`src/rtl/shift_arbiter.sv`:
```
// Round-robin arbiter sharing one combinational barrel shifter among N_REQ requesters.
// Optional macro SHIFT_ARB_PRIO_EN makes requester 0 a fixed high-priority requester.
module shift_arbiter #(
    parameter int N_REQ   = 4,
    parameter int WIDTH   = 4,
    parameter int SHAMT_W = 2,
    parameter int SH_LAT  = 1,
    parameter int ID_W    = 2
) (
    input  logic                       clk,
    input  logic                       rst_n,
    input  logic [N_REQ-1:0]           req_valid,
    input  logic [N_REQ*WIDTH-1:0]     req_data,
    input  logic [N_REQ*SHAMT_W-1:0]   req_shamt,
    output logic [N_REQ-1:0]           req_ready,
    output logic [WIDTH-1:0]           sh_data_in,
    output logic [SHAMT_W-1:0]         sh_shift_amt,
    input  logic [WIDTH-1:0]           sh_data_out,
    output logic                       rsp_valid,
    output logic [WIDTH-1:0]           rsp_data,
    output logic [ID_W-1:0]            rsp_id,
    input  logic                       rsp_ready,
    output logic                       busy
);

    localparam int CNT_W = (SH_LAT > 1) ? $clog2(SH_LAT) : 1;

    typedef enum logic [1:0] {
        IDLE  = 2'd0,
        SHIFT = 2'd1,
        RESP  = 2'd2
    } state_t;

    state_t                state_q;
    state_t                state_d;
    logic [ID_W-1:0]       last_q;
    logic [CNT_W-1:0]      cnt_q;

    logic [WIDTH-1:0]      cap_data_p0;
    logic [SHAMT_W-1:0]    cap_shamt_p0;
    logic [ID_W-1:0]       cap_id_p0;

    logic                  rsp_vld_p1;
    logic [WIDTH-1:0]      rsp_data_p1;
    logic [ID_W-1:0]       rsp_id_p1;

    logic                  gnt_any;
    logic [ID_W-1:0]       gnt_id;
    logic                  upd_last;
    logic [N_REQ-1:0]      gnt_vec;
    logic                  do_grant;
    logic                  shift_done;

    // First valid index strictly after last, wrapping modulo N_REQ.
    function automatic logic [ID_W-1:0] rr_pick(input logic [N_REQ-1:0] v,
                                                input logic [ID_W-1:0]  last);
        logic [ID_W-1:0] pick;
        int              idx;
        pick = '0;
        for (int i = N_REQ; i >= 1; i--) begin
            idx = (int'(last) + i) % N_REQ;
            if (v[idx]) pick = ID_W'(idx);
        end
        return pick;
    endfunction

    always_comb begin
        gnt_any = |req_valid;
`ifdef SHIFT_ARB_PRIO_EN
        if (req_valid[0]) begin
            gnt_id   = '0;
            upd_last = 1'b0;
        end else begin
            gnt_id   = rr_pick(req_valid, last_q);
            upd_last = 1'b1;
        end
`else
        gnt_id   = rr_pick(req_valid, last_q);
        upd_last = 1'b1;
`endif
    end

    always_comb begin
        state_d = state_q;
        gnt_vec = '0;
        case (state_q)
            IDLE: begin
                if (gnt_any) begin
                    gnt_vec[gnt_id] = 1'b1;
                    state_d         = SHIFT;
                end
            end
            SHIFT: begin
                if (cnt_q == '0) state_d = RESP;
            end
            RESP: begin
                if (rsp_vld_p1 && rsp_ready) state_d = IDLE;
            end
            default: state_d = IDLE;
        endcase
    end

    assign do_grant   = (state_q == IDLE) && gnt_any;
    assign shift_done = (state_q == SHIFT) && (cnt_q == '0);

    always_ff @(posedge clk or negedge rst_n) begin
        if (!rst_n) begin
            state_q    <= IDLE;
            last_q     <= ID_W'(N_REQ - 1);
            cnt_q      <= '0;
            rsp_vld_p1 <= 1'b0;
        end else begin
            state_q <= state_d;
            if (do_grant) begin
                cnt_q <= CNT_W'(SH_LAT - 1);
                if (upd_last) last_q <= gnt_id;
            end else if ((state_q == SHIFT) && (cnt_q != '0)) begin
                cnt_q <= cnt_q - 1'b1;
            end
            if (shift_done) begin
                rsp_vld_p1 <= 1'b1;
            end else if ((state_q == RESP) && rsp_ready) begin
                rsp_vld_p1 <= 1'b0;
            end
        end
    end

    // Stage p0: operand capture, held on the shifter inputs until the next grant.
    always_ff @(posedge clk or negedge rst_n) begin
        if (!rst_n) begin
            cap_data_p0  <= '0;
            cap_shamt_p0 <= '0;
            cap_id_p0    <= '0;
        end else if (do_grant) begin
            cap_data_p0  <= req_data[int'(gnt_id)*WIDTH +: WIDTH];
            cap_shamt_p0 <= req_shamt[int'(gnt_id)*SHAMT_W +: SHAMT_W];
            cap_id_p0    <= gnt_id;
        end
    end

    // Stage p1: shifter result sampled after SH_LAT cycles of stable inputs.
    always_ff @(posedge clk or negedge rst_n) begin
        if (!rst_n) begin
            rsp_data_p1 <= '0;
            rsp_id_p1   <= '0;
        end else if (shift_done) begin
            rsp_data_p1 <= sh_data_out;
            rsp_id_p1   <= cap_id_p0;
        end
    end

    // The grant is combinational, so it is masked while reset is asserted.
    assign req_ready    = gnt_vec & {N_REQ{rst_n}};
    assign sh_data_in   = cap_data_p0;
    assign sh_shift_amt = cap_shamt_p0;
    assign rsp_valid    = rsp_vld_p1;
    assign rsp_data     = rsp_data_p1;
    assign rsp_id       = rsp_id_p1;
    assign busy         = (state_q != IDLE);

endmodule
```
`config.mk`:
```
export PLATFORM = ihp-sg13g2
export DESIGN_NAME = shift_arbiter
export DESIGN_NICKNAME = d
export VERILOG_FILES = /design/src/rtl/shift_arbiter.sv
export SDC_FILE = /design/constraint.sdc
export NUM_CORES = 1
export LEC_CHECK = 0
export BUFFER_PORTS_ARGS = -buffer_cell sg13g2_buf_2
export CORE_MARGIN = 24
export CORE_UTILIZATION = 53
export DETAILED_ROUTE_END_ITERATION = 8
export PLACE_DENSITY_LB_ADDON = 0.1
export SETUP_SLACK_MARGIN = 0.02
export SYNTH_ARGS = -nofsm -noshare
export SYNTH_HDL_FRONTEND = slang
export SYNTH_SLANG_ARGS = --single-unit
```
`constraint.sdc`:
```
create_clock -name clk -period 2.6 [get_ports clk]
set_clock_uncertainty 0.15 [all_clocks]
set_input_delay 0.13 -clock clk [delete_from_list [all_inputs] [get_ports clk]]
set_output_delay 0.13 -clock clk [all_outputs]
set_load 0.02 [all_outputs]
```
==> summary.txt, run 1 <==
Global routing
  – Largest net degree at the start of global routing: 9
  – GRT Total Usage: just under 6%
  – Vias in the first global route: 1103
  – Antenna violations before repair: 0
  – Total grt overflow: 0
  – First-pass GRT wire length: 7.59 mm

Job
  – Max cap viols: 0

Timing
  – Final setup vio count: 0
  – Worst-Margin Slew: around 0.38 ns
  – Period minus WS final: between 1.5 and 2 ns
  – Setup TNS: 0 ns
  – Max-fanout violation count: 0
  – Period utilization: 73.9%
  – Final setup margin: 0.678 ns
  – RSZ-0062 raised after global routing: no
  – Max-slew headroom: 85.0%
  – Max-slew violations: 0
  – Fmax: 520 MHz
  – Final hold violation count: 0

Detailed routing
  – Metal2 wire length: 2.95 mm
  – DRC Markers: 0
  – Antenna Nets Post-Route: 0
  – DR pass1 iterations: 4
  – Routed WL per cell: approximately 26 um
  – WL Metal4: 141 um
  – Via Count: 1031
  – DR vias/cell: 5.46
  – Drt total wl: 4.99 mm
  – WL Metal3: 1.90 mm
  – DRT iter0 DRCs: 70

Clock tree
  – Worst-path clk slew: 0.07 ns
  – Worst-case clock buffer depth: 2
  – Clock Latency Late Sink: 0.19 ns
  – Root buf cell: buf_2
  – CTS Buf Count: 5
  – H-tree lvl count: 2
  – CTS sink count: 20
  – CTS resizes: 0
  – CTS tree: done

Logic synthesis
  – Simple-Gate Fraction of Synth Area: 14.5%
  – Compound-cell area share of the yosys netlist: 9.00%
  – Synth area leader: dfrbpq_1
  – Avg Inst Size Synth: 17.0 um^2
  – Post-synthesis xor/xnor area fraction: 0%
  – Post-synthesis sequential area ratio: between 40% and 50%
  – Synth cell count leaders: inv_1 (27), dfrbpq_1 (20), mux2_1 (19)
  – Post-Syn Area: between 2000 and 2500 um^2
  – Multiplexer share of the synthesized area: 17.4%
  – Syn nets: 158
  – Synth top area share: 46.8%
  – Synth area leaders: dfrbpq_1 (47%), mux2_1 (16%), inv_1 (7.0%)
  – Yosys warns: 1
  – Flops & latches, synth: 20
  – Netlist cell types: 26
  – Most common cell in the netlist: inv_1
  – Cell count after synthesis: 123
  – Primary FF master, synth: dfrbpq_1
  – Main combinational cell family by area after synthesis: multiplexers

Die
  – Chip height: about 110 um
  – Die ar.: ~12000 um^2
  – Starting Density: 58.8%
  – Die X: 111 um
  – I/O pin count: 53
  – Row Count: 15
  – Tap Cells: 0
  – Core area: about 3600 um^2

Worst setup path
  – WP data required: 2.32 ns
  – Worst path cell trace: mux2_1, and2_1, a221oi_1, buf_1, buf_1, and3_1, buf_2
  – Crit-path max cell delay: ~0.26 ns
  – Kind of critical path: reg2out
  – CP arrival: 1.64 ns
  – Worst Reg-to-Reg Cells: 7
  – FF-to-FF Start: last_q[1]$_DFFE_PN1P_
  – RR Endpoint: sh_data_in[1]$_DFFE_PN0P_
  – Most Frequent Cell on Critical Path: buf_1
  – Startpoint class of the critical path: register
  – CP Capture Type: output pin
  – CP Max Fanout: 8
  – R2R Setup Slk: 0.74 ns
  – Critical-path top delay cell: buf_1

Power
  – Share of power burned in the clock network: under 10%
  – PwrDens: 482 nW/um^2
  – Sequential share of power: a little over half
  – Pwr Total: between 1 and 1.5 mW
  – Logic pwr share: 40.0%
  – NetSw: 0.390 mW
  – Net Sw Frac: a little under a third
  – Max VDD drop: 2.18 mV
  – Static leakage: slightly above 70 nW
  – Internal: 0.896 mW

Placed design
  – Buffers added on ports: 52
  – Area after DPL: 2540 um^2
  – Detailed placement HPWL: approximately 4.1 mm
  – Place WS: 0.787 ns
  – Final Wtd Congestion: 0.519

Finish
  – Layout Nets: between 200 and 250
  – Area Growth Syn to Fin: 27.4%
  – FILL cells: ~170
  – Diode count: 0
  – Design area: 2670 um^2
  – Share of cells above drive strength 1: between 30% and 40%

Hold path
  – Hold Crit Endpoint: sh_data_in[2]$_DFFE_PN0P_
  – Hold Path Class: in2reg
  – Hold_sp: req_data[10]
  – Hold path depth: 4

Run status
  – Status: completed
==> repair_timing <==
action                                  CTS  global route
hold buffers                              4             1
endpoints found under the setup margin    0             0
setup buffers                             0             0
endpoints found under the hold margin     4             1
==> cell families after synthesis <==
kind of cell | Yosys count
multiplexers | 20
flip-flops | 20
buffers and inverters | 33
AND/OR/NAND/NOR | 34
AO/OA/AOI/OAI | 16
==> sequential cells by signal, summed over array words and instances, names as in the netlist <==
name,flops
rsp_data,4
state_q,2
rsp_id,2
rsp_valid,1
last_q,2
sh_data_in,4
cnt_q,1
sh_shift_amt,2
cap_id_p0,2
==> power groups by stage <==
stage	combinational, mW	sequential (mW)	clock, mW
after global routing	0.568	0.687	0.115
after detailed placement	0.515	0.679	0
after CTS	0.521	0.672	0.104
final	0.515	0.669	0.102
after global placement	0.496	0.673	0
after floorplan	0.315	0.721	0
==> worst max-delay path by stage <==
stage,slack (ns),cells past startpoint,startpoint,to
after global placement,0.88,7,last_q[1]$_DFFE_PN1P_,sh_shift_amt[1]$_DFFE_PN0P_
after detailed placement,0.79,7,last_q[1]$_DFFE_PN1P_,sh_data_in[1]$_DFFE_PN0P_
final,0.68,7,last_q[1]$_DFFE_PN1P_,req_ready[0]
after CTS,0.68,7,last_q[1]$_DFFE_PN1P_,req_ready[0]
after floorplan,1.28,7,last_q[1]$_DFFE_PN1P_,sh_data_in[1]$_DFFE_PN0P_
after global routing,0.53,7,last_q[1]$_DFFE_PN1P_,req_ready[0]
==> final cells by class <==
class                      instances  area, um^2  share of cell area, %
inverter                          31         191                   7.14
timing repair buffer              63         597                   22.4
multi-input combinational         70         856                   32.1
clock buffer                       5        45.4                   1.70
sequential                        20         980                   36.7
==> through the flow <==
step	instances	hold slack, ns	util, %
floorplan	123	0.0770	-
global placement	179	0.133	71.3
global route	189	0.0371	74.9
CTS	188	0.00344	74.4
finish	189	0.0479	74.9
detailed placement	179	0.136	71.3
==> cells in the final DEF (no fill, tap or decap) <==
master	Yosys	layout
or2_1	1	1
inv_1	27	27
inv_4	4	4
nor4_1	1	1
mux2_2	1	1
nand3b_1	1	1
nand2_1	5	5
nor2b_2	1	1
o21ai_1	2	2
mux2_1	19	19
buf_1	0	6
and2_1	2	2
buf_2	0	57
a22oi_1	1	1
and4_1	1	1
nor3_1	3	3
and3_1	2	2
a221oi_1	7	7
dfrbpq_1	20	20
nand3_1	1	1
nor2b_1	1	1
nor2_1	11	11
a21oi_1	5	5
nand2b_1	3	3
a21o_1	1	1
nor2_2	1	1
dlygate4sd3_1	0	5
==> layer usage <==
layer | vias to the layer above | share of wire (%) | track usage [%]
Metal5 | - | 0 | 0
Metal4 | 0 | 2.8 | 0
Metal3 | 22 | 38 | 8.12
Metal2 | 452 | 59 | 15.9
Metal1 | 557 | - | -
==> worst max-delay path, delay by kind of cell (launching register included) <==
family                 cells  cell delay, ns
buffers and inverters      3            0.60
and+or+nand+nor            2            0.25
DFF                        1            0.24
muxes                      1            0.18
AOI/OAI and AO/OA          1            0.17
(Power assumes the default switching activity.)
==> run 2: changes to the inputs <==
--- a/config.mk
+++ b/config.mk
@@ -5,9 +5,10 @@
 export SDC_FILE = /design/constraint.sdc
 export NUM_CORES = 1
 export LEC_CHECK = 0
+export ABC_AREA = 1
 export BUFFER_PORTS_ARGS = -buffer_cell sg13g2_buf_2
 export CORE_MARGIN = 24
-export CORE_UTILIZATION = 53
+export CORE_UTILIZATION = 50
 export DETAILED_ROUTE_END_ITERATION = 8
 export PLACE_DENSITY_LB_ADDON = 0.1
 export SETUP_SLACK_MARGIN = 0.02
==> constraint.sdc (replaced) <==
create_clock -name clk -period 1.95 [get_ports clk]
set_clock_uncertainty 0.15 [all_clocks]
set_input_delay 0.0975 -clock clk [delete_from_list [all_inputs] [get_ports clk]]
set_output_delay 0.0975 -clock clk [all_outputs]
set_load 0.02 [all_outputs]
==> run 2 against run 1 <==
Compared with the run above:
- core utilization fell by 8.8 points
- register-to-register slack got worse by 0.39 ns
- critical path depth rose by 3
- cell area rose by 7.7%
- sequential share of layout area fell by 2.6 points
- global-route usage fell by 0.28 points
- routed wire length rose by 6.1%
- synthesized cell count rose by 25%
==> summary.txt, run 2 <==
Run status
  – Status: completed

Clock tree
  – Worst-case clock buffer depth: 2 (unchanged)
  – CTS tree: done
  – Root buf cell: buf_2
  – H-tree lvl count: 2 (unchanged)
  – Clock Latency Late Sink: 0.18 ns (about the same)
  – Post-CTS setup buffers: 0 (unchanged)
  – Worst-path clk slew: 0.05 ns (-0.02 ns)
  – CTS Buf Count: 5 (unchanged)
  – CTS sink count: 20 (unchanged)

Hold path
  – Hold path depth: 5 (+1)
  – Hold Crit Endpoint: sh_data_in[3]$_DFFE_PN0P_
  – Hold_sp: req_data[11]
  – Hold Path Class: in2reg

Logic synthesis
  – Synth area leader: dfrbpq_1
  – Synth top area share: 42.7% (-4.1 points)
  – Synth cell count leaders: nand2_1 (28), nand3_1 (23), dfrbpq_1 (20)
  – Most common cell in the netlist: nand2_1
  – Synth area leaders: dfrbpq_1 (43%), nand3_1 (9.1%), nand2_1 (8.8%)
  – Yosys warns: 1 (unchanged)
  – Avg Inst Size Synth: 14.9 um^2 (-12%)
  – Cell count after synthesis: 154 (+25%)
  – Post-synthesis sequential area ratio: 42.7% (-4.1 points)
  – Netlist cell types: 27 (+3.8%)
  – Flops & latches, synth: 20 (unchanged)
  – Syn nets: 189 (+20%)
  – Primary FF master, synth: dfrbpq_1
  – Post-Syn Area: 2300 um^2 (+9.6%)

Timing
  – Max-slew violations: 0 (unchanged)
  – Fmax: about 570 MHz
  – Worst-Margin Slew: 0.224 ns (-0.153 ns)
  – Period minus WS final: roughly 1.8 ns
  – Max-fanout violation count: 0 (unchanged)
  – Setup TNS: 0 ns (unchanged)
  – Max-slew headroom: 91.1% (+6.1 points)
  – Final setup margin: 0.199 ns (-0.478 ns)
  – Final setup vio count: 0 (unchanged)
  – RSZ-0062 raised after global routing: no
  – Period utilization: roughly nine tenths
  – Final hold violation count: 0 (unchanged)

Placed design
  – Detailed placement HPWL: 4.36 mm (+5.3%)
  – Buffers added on ports: 52 (unchanged)
  – Final Wtd Congestion: 0.559 (+7.8%)
  – Place WS: 0.266 ns (-0.520 ns)

Finish
  – Most frequent cells in the layout: buf_2 (58), nand2_1 (28), nand3_1 (23)
  – Commonest non-fill, non-tap cell in the layout: buf_2
  – FILL cells: 239 (+38%)
  – Diode count: 0 (unchanged)
  – Area Growth Syn to Fin: 25.1%
  – Layout Nets: 258 (+14%)
  – Share of cells above drive strength 1: 35.3% (+1.4 points)

Worst setup path
  – Critical-path top delay cell: dfrbpq_2
  – R2R Setup Slk: 0.35 ns (-0.39 ns)
  – Crit-path max cell delay: 0.26 ns (about the same)
  – Worst path cell trace: buf_1, xor2_1, nand2_1, nand2_1, nand2_2, nand3_1, nand2_2, buf_2, nor4_1, buf_2
  – CP arrival: 1.50 ns (-0.14 ns)
  – RR Endpoint: sh_data_in[0]$_DFFE_PN0P_
  – CP Max Fanout: 8 (unchanged)
  – CP Capture Type: output pin
  – WP data required: 1.70 ns (-0.62 ns)
  – FF-to-FF Start: last_q[0]$_DFFE_PN1P_
  – Startpoint class of the critical path: register
  – Kind of critical path: reg2out
  – Worst Reg-to-Reg Cells: 12 (+5)

Die
  – Die ar.: 13400 um^2 (+9.0%)
  – I/O pin count: 53 (unchanged)
  – Chip height: 116 um (+4.4%)
  – Tap Cells: 0 (unchanged)
  – Die X: 116 um (+4.4%)
  – Row Count: 17 (+2)
  – Core area: 4350 um^2 (+22%)
  – Starting Density: 52.8% (-6.0 points)

Detailed routing
  – Antenna Nets Post-Route: 0 (unchanged)
  – Via Count: 1270 (+23%)
  – DR vias/cell: 5.75 (+5.3%)
  – DRC Markers: 0 (unchanged)
  – DRT iter0 DRCs: 72 (+2.9%)
  – DR pass1 iterations: 4 (unchanged)
  – Routed WL per cell: 23.9 um (-9.3%)
  – Drt total wl: 5.29 mm (+6.1%)

Global routing
  – Antenna violations before repair: 0 (unchanged)
  – Vias in the first global route: 1325 (+20%)
  – Total grt overflow: 0 (unchanged)
  – Largest net degree at the start of global routing: 9 (unchanged)
  – First-pass GRT wire length: 8.28 mm (+9.1%)
  – GRT Total Usage: 5.48% (-0.28 points)

Job
  – Max cap viols: 0 (unchanged)
[run 2: cell count changes in the layout (fill, tap and decap cells not counted), sizes merged, moves of 3 or more]
cell	previous run	this run
nand2	5	34
inv	31	9
nand3	1	23
mux2	20	5
nor2b	2	12
a21oi	5	13
a221oi	7	0
nand2b	3	8
buf	63	66
[run 2: repair_timing]
action                     4_1_cts  5_1_grt
setup endpoints to repair        0        1
hold buffers                     6        0
gates resized for setup          0        2
hold endpoints to repair        10        0
[run 2: area by class of cell]
class	count	area, um^2	area share, %
clock buffer	5	45.4	1.58
inverter	9	61.7	2.15
multi-input combinational	120	1150	40.0
sequential	20	982	34.2
timing repair buffer	67	637	22.2
[run 2: worst max path at each step]
| stage | start | end | slack, ns | depth (start not counted) |
|---|---|---|---|---|
| detailed placement | last_q[0]$_DFFE_PN1P_ | sh_data_in[3]$_DFFE_PN0P_ | 0.27 | 14 |
| floorplan | last_q[0]$_DFFE_PN1P_ | req_ready[0] | 0.54 | 11 |
| global route | last_q[0]$_DFFE_PN1P_ | req_ready[0] | 0.02 | 10 |
| CTS | last_q[0]$_DFFE_PN1P_ | req_ready[0] | 0.08 | 10 |
| finish | last_q[0]$_DFFE_PN1P_ | req_ready[0] | 0.20 | 10 |
| global placement | last_q[0]$_DFFE_PN1P_ | sh_data_in[3]$_DFFE_PN0P_ | 0.35 | 14 |
[run 2: metal layers]
layer,up-vias,track usage [%],wire length (um)
Metal1,661,-,-
Metal5,-,0,0
Metal3,23,9.01,2530
Metal2,586,13.4,2660
Metal4,0,0,102
[run 2: logic make-up after synthesis]
| kind of cell | synth area share (%) |
|---|---|
| AO/OA/AOI/OAI | 7.66 |
| XOR/XNOR | 1.26 |
| buffers and inverters | 7.35 |
| flip-flops | 42.7 |
| multiplexers | 3.95 |
| AND/OR/NAND/NOR | 37.1 |
[run 2: stage by stage]
stage / std cells / hold WS [ns] / area (um^2) / utilization [%]
after global placement: 210 / 0.125 / 2730 / 62.7
final: 221 / 0.0457 / 2870 / 66.1
after detailed placement: 210 / 0.127 / 2730 / 62.7
after global routing: 221 / 0.0344 / 2870 / 66.1
after CTS: 221 / 0.0397 / 2870 / 66.0
after floorplan: 154 / 0.0445 / 2300 / -
[run 2: worst max-delay path, delay by kind of cell (launching register included)]
| kind | cells | cell delay [ns] |
|---|---|---|
| xor gates and xnor gates | 1 | 0.14 |
| DFF | 1 | 0.26 |
| and+or+nand+nor | 6 | 0.50 |
| buffers and inverters | 3 | 0.41 |
Power of run 2 is not shown: default switching activity piles up to over one toggle a cycle in this logic, so the estimate is an artifact.
==> run 3: changes to the inputs <==
--- a/config.mk
+++ b/config.mk
@@ -9,6 +9,7 @@
 export BUFFER_PORTS_ARGS = -buffer_cell sg13g2_buf_2
 export CORE_MARGIN = 24
 export CORE_UTILIZATION = 50
+export CTS_CLUSTER_SIZE = 4
 export DETAILED_ROUTE_END_ITERATION = 8
 export PLACE_DENSITY_LB_ADDON = 0.1
 export SETUP_SLACK_MARGIN = 0.02
==> constraint.sdc (replaced) <==
create_clock -name clk -period 1.95 [get_ports clk]
set_clock_uncertainty 0.15 [all_clocks]
set_input_delay 0.39 -clock clk [delete_from_list [all_inputs] [get_ports clk]]
set_output_delay 0.39 -clock clk [all_outputs]
set_load 0.02 [all_outputs]
==> run 3 against run 2 <==
Compared with the run above:
- flip-flop and latch count stayed put
- non-clock buffer count decreased by 1
- setup slack got worse by 0.062 ns
- fmax down 3.4%
- cell count shrank 0.45%
- global-route usage decreased by 0.30 points
- count of clock-buffer cells in the layout did not move
- critical path depth stayed put
- largest cell class unchanged
==> summary.txt, run 3 (same netlist as run 2, synthesis figures left out) <==
Run status
  – Status: completed

Detailed routing
  – DR pass1 iterations: 4 (unchanged)
  – Antenna Nets Post-Route: 0 (unchanged)
  – DRT iter0 DRCs: 103 (+43%)
  – Via Count: 1232 (-3.0%)
  – DR vias/cell: 5.60 (-2.6%)
  – Drt total wl: 5.05 mm (-4.5%)
  – Routed WL per cell: 23.0 um (-4.1%)
  – DRC Markers: 0 (unchanged)

Global routing
  – First-pass GRT wire length: 7.76 mm (-6.3%)
  – Antenna violations before repair: 0 (unchanged)
  – Total grt overflow: 0 (unchanged)
  – GRT Total Usage: 5.19% (-0.30 points)
  – Largest net degree at the start of global routing: 9 (unchanged)
  – Vias in the first global route: 1250 (-5.7%)

Clock tree
  – Worst-case clock buffer depth: 2 (unchanged)
  – Worst-path clk slew: 0.05 ns (about the same)
  – CTS tree: done
  – Root buf cell: buf_2
  – CTS Buf Count: 5 (unchanged)
  – Post-CTS Hold Buffers: 0 (-6)
  – CTS sink count: 20 (unchanged)
  – H-tree lvl count: 2 (unchanged)
  – Clock Latency Late Sink: 0.18 ns (about the same)

Timing
  – Max-slew headroom: 91.5% (+0.44 points)
  – Max-slew violations: 0 (unchanged)
  – Worst-Margin Slew: 0.213 ns (-0.0109 ns)
  – RSZ-0062 raised after global routing: yes
  – Period minus WS final: 1.81 ns (+0.0623 ns)
  – Setup TNS: 0 ns (unchanged)
  – Final setup vio count: 0 (unchanged)
  – Max-fanout violation count: 0 (unchanged)
  – Fmax: 552 MHz (-3.4%)
  – Final hold violation count: 0 (unchanged)
  – Period utilization: 93.0% (+3.2 points)

Finish
  – Most frequent cells in the layout: buf_2 (57), nand2_1 (28), nand3_1 (23)
  – Area of the multi-input gates: 1150 um^2 (unchanged)
  – Layout Nets: 257 (-0.39%)
  – FILL cells: 228 (-4.6%)
  – Share of cells above drive strength 1: 35.0% (-0.29 points)
  – Area Growth Syn to Fin: 22.4%
  – Diode count: 0 (unchanged)
  – Reg area: 982 um^2 (unchanged)
  – Commonest non-fill, non-tap cell in the layout: buf_2

Placed design
  – Detailed placement HPWL: 4.25 mm (-2.5%)
  – Final Wtd Congestion: 0.561 (+0.38%)
  – Buffers added on ports: 52 (unchanged)

Die
  – Die X: 116 um (unchanged)
  – Row Count: 17 (unchanged)
  – Chip height: 116 um (unchanged)
  – Starting Density: 52.8% (unchanged)
  – Die ar.: 13400 um^2 (unchanged)
  – Tap Cells: 0 (unchanged)
  – I/O pin count: 53 (unchanged)
  – Core area: 4350 um^2 (unchanged)

Job
  – Max cap viols: 0 (unchanged)

Worst setup path
  – CP arrival: 1.27 ns (-0.23 ns)
  – WP data required: 1.41 ns (-0.29 ns)
  – CP Max Fanout: 8 (unchanged)
  – Kind of critical path: reg2out
  – CP Capture Type: output pin
  – Startpoint class of the critical path: register

Hold path
  – Hold Path Class: reg2reg
[run 3: final cells by class]
cell class	count	area share, %
inverter	9	2.19
clock buffer	5	1.61
multi-input combinational	120	40.9
timing repair buffer	66	20.4
sequential	20	34.9
[run 3: path summary, 6_finish.rpt]
path	cells after the start	slack, ns	start	endpoint
worst min-delay path	2	0.15	cnt_q$_DFFE_PN0P_	cnt_q$_DFFE_PN0P_
worst max register to register	11	0.39	last_q[1]$_DFFE_PN1P_	sh_shift_amt[0]$_DFFE_PN0P_
worst min register to register	2	0.15	cnt_q$_DFFE_PN0P_	cnt_q$_DFFE_PN0P_
worst max-delay path	10	0.14	last_q[0]$_DFFE_PN1P_	req_ready[0]
max in group asynchronous	2	1.07	rst_n	state_q[0]$_DFFE_PN0P_
min in group asynchronous	1	0.29	rst_n	sh_data_in[3]$_DFFE_PN0P_
[run 3: per-layer routing]
metal / share of wire (%) / wire length [um] / up-vias / GRT usage [%]
Metal1: - / - / 658 / -
Metal2: 50 / 2530 / 552 / 12.4
Metal3: 48 / 2450 / 22 / 8.61
Metal4: 1.4 / 72 / 0 / 0.137
Metal5: 0 / 0 / - / 0
[run 3: stage by stage]
step / utilization, % / cell area, um^2 / instances / hold WS [ns] / setup WS (ns)
after floorplan: - / 2300 / 154 / 0.114 / 0.165
after global placement: 62.5 / 2720 / 209 / 0.126 / 0.164
after detailed placement: 62.5 / 2720 / 209 / 0.132 / 0.106
after CTS: 63.6 / 2770 / 214 / 0.148 / 0.0629
after global routing: 64.6 / 2810 / 220 / 0.180 / 0.00312
final: 64.6 / 2810 / 220 / 0.147 / 0.137
[run 3: worst max-delay path: stages, from the launching register on]
cell      delay [ns]
dfrbpq_2        0.27
inv_8           0.05
nand2_1         0.05
nand2_2         0.06
and2_2          0.11
nor2_2          0.08
nand2_2         0.07
nand2_2         0.04
nand2_2         0.08
nor4_1          0.14
buf_2           0.14
[run 3: what timing repair did]
| action | CTS | global route |
|---|---|---|
| endpoints found under the setup margin | 2 | 3 |
| setup buffers | 0 | 6 |
| pin swaps | 0 | 2 |
| resized for setup | 1 | 0 |
Power of run 3 is left out for the same reason.
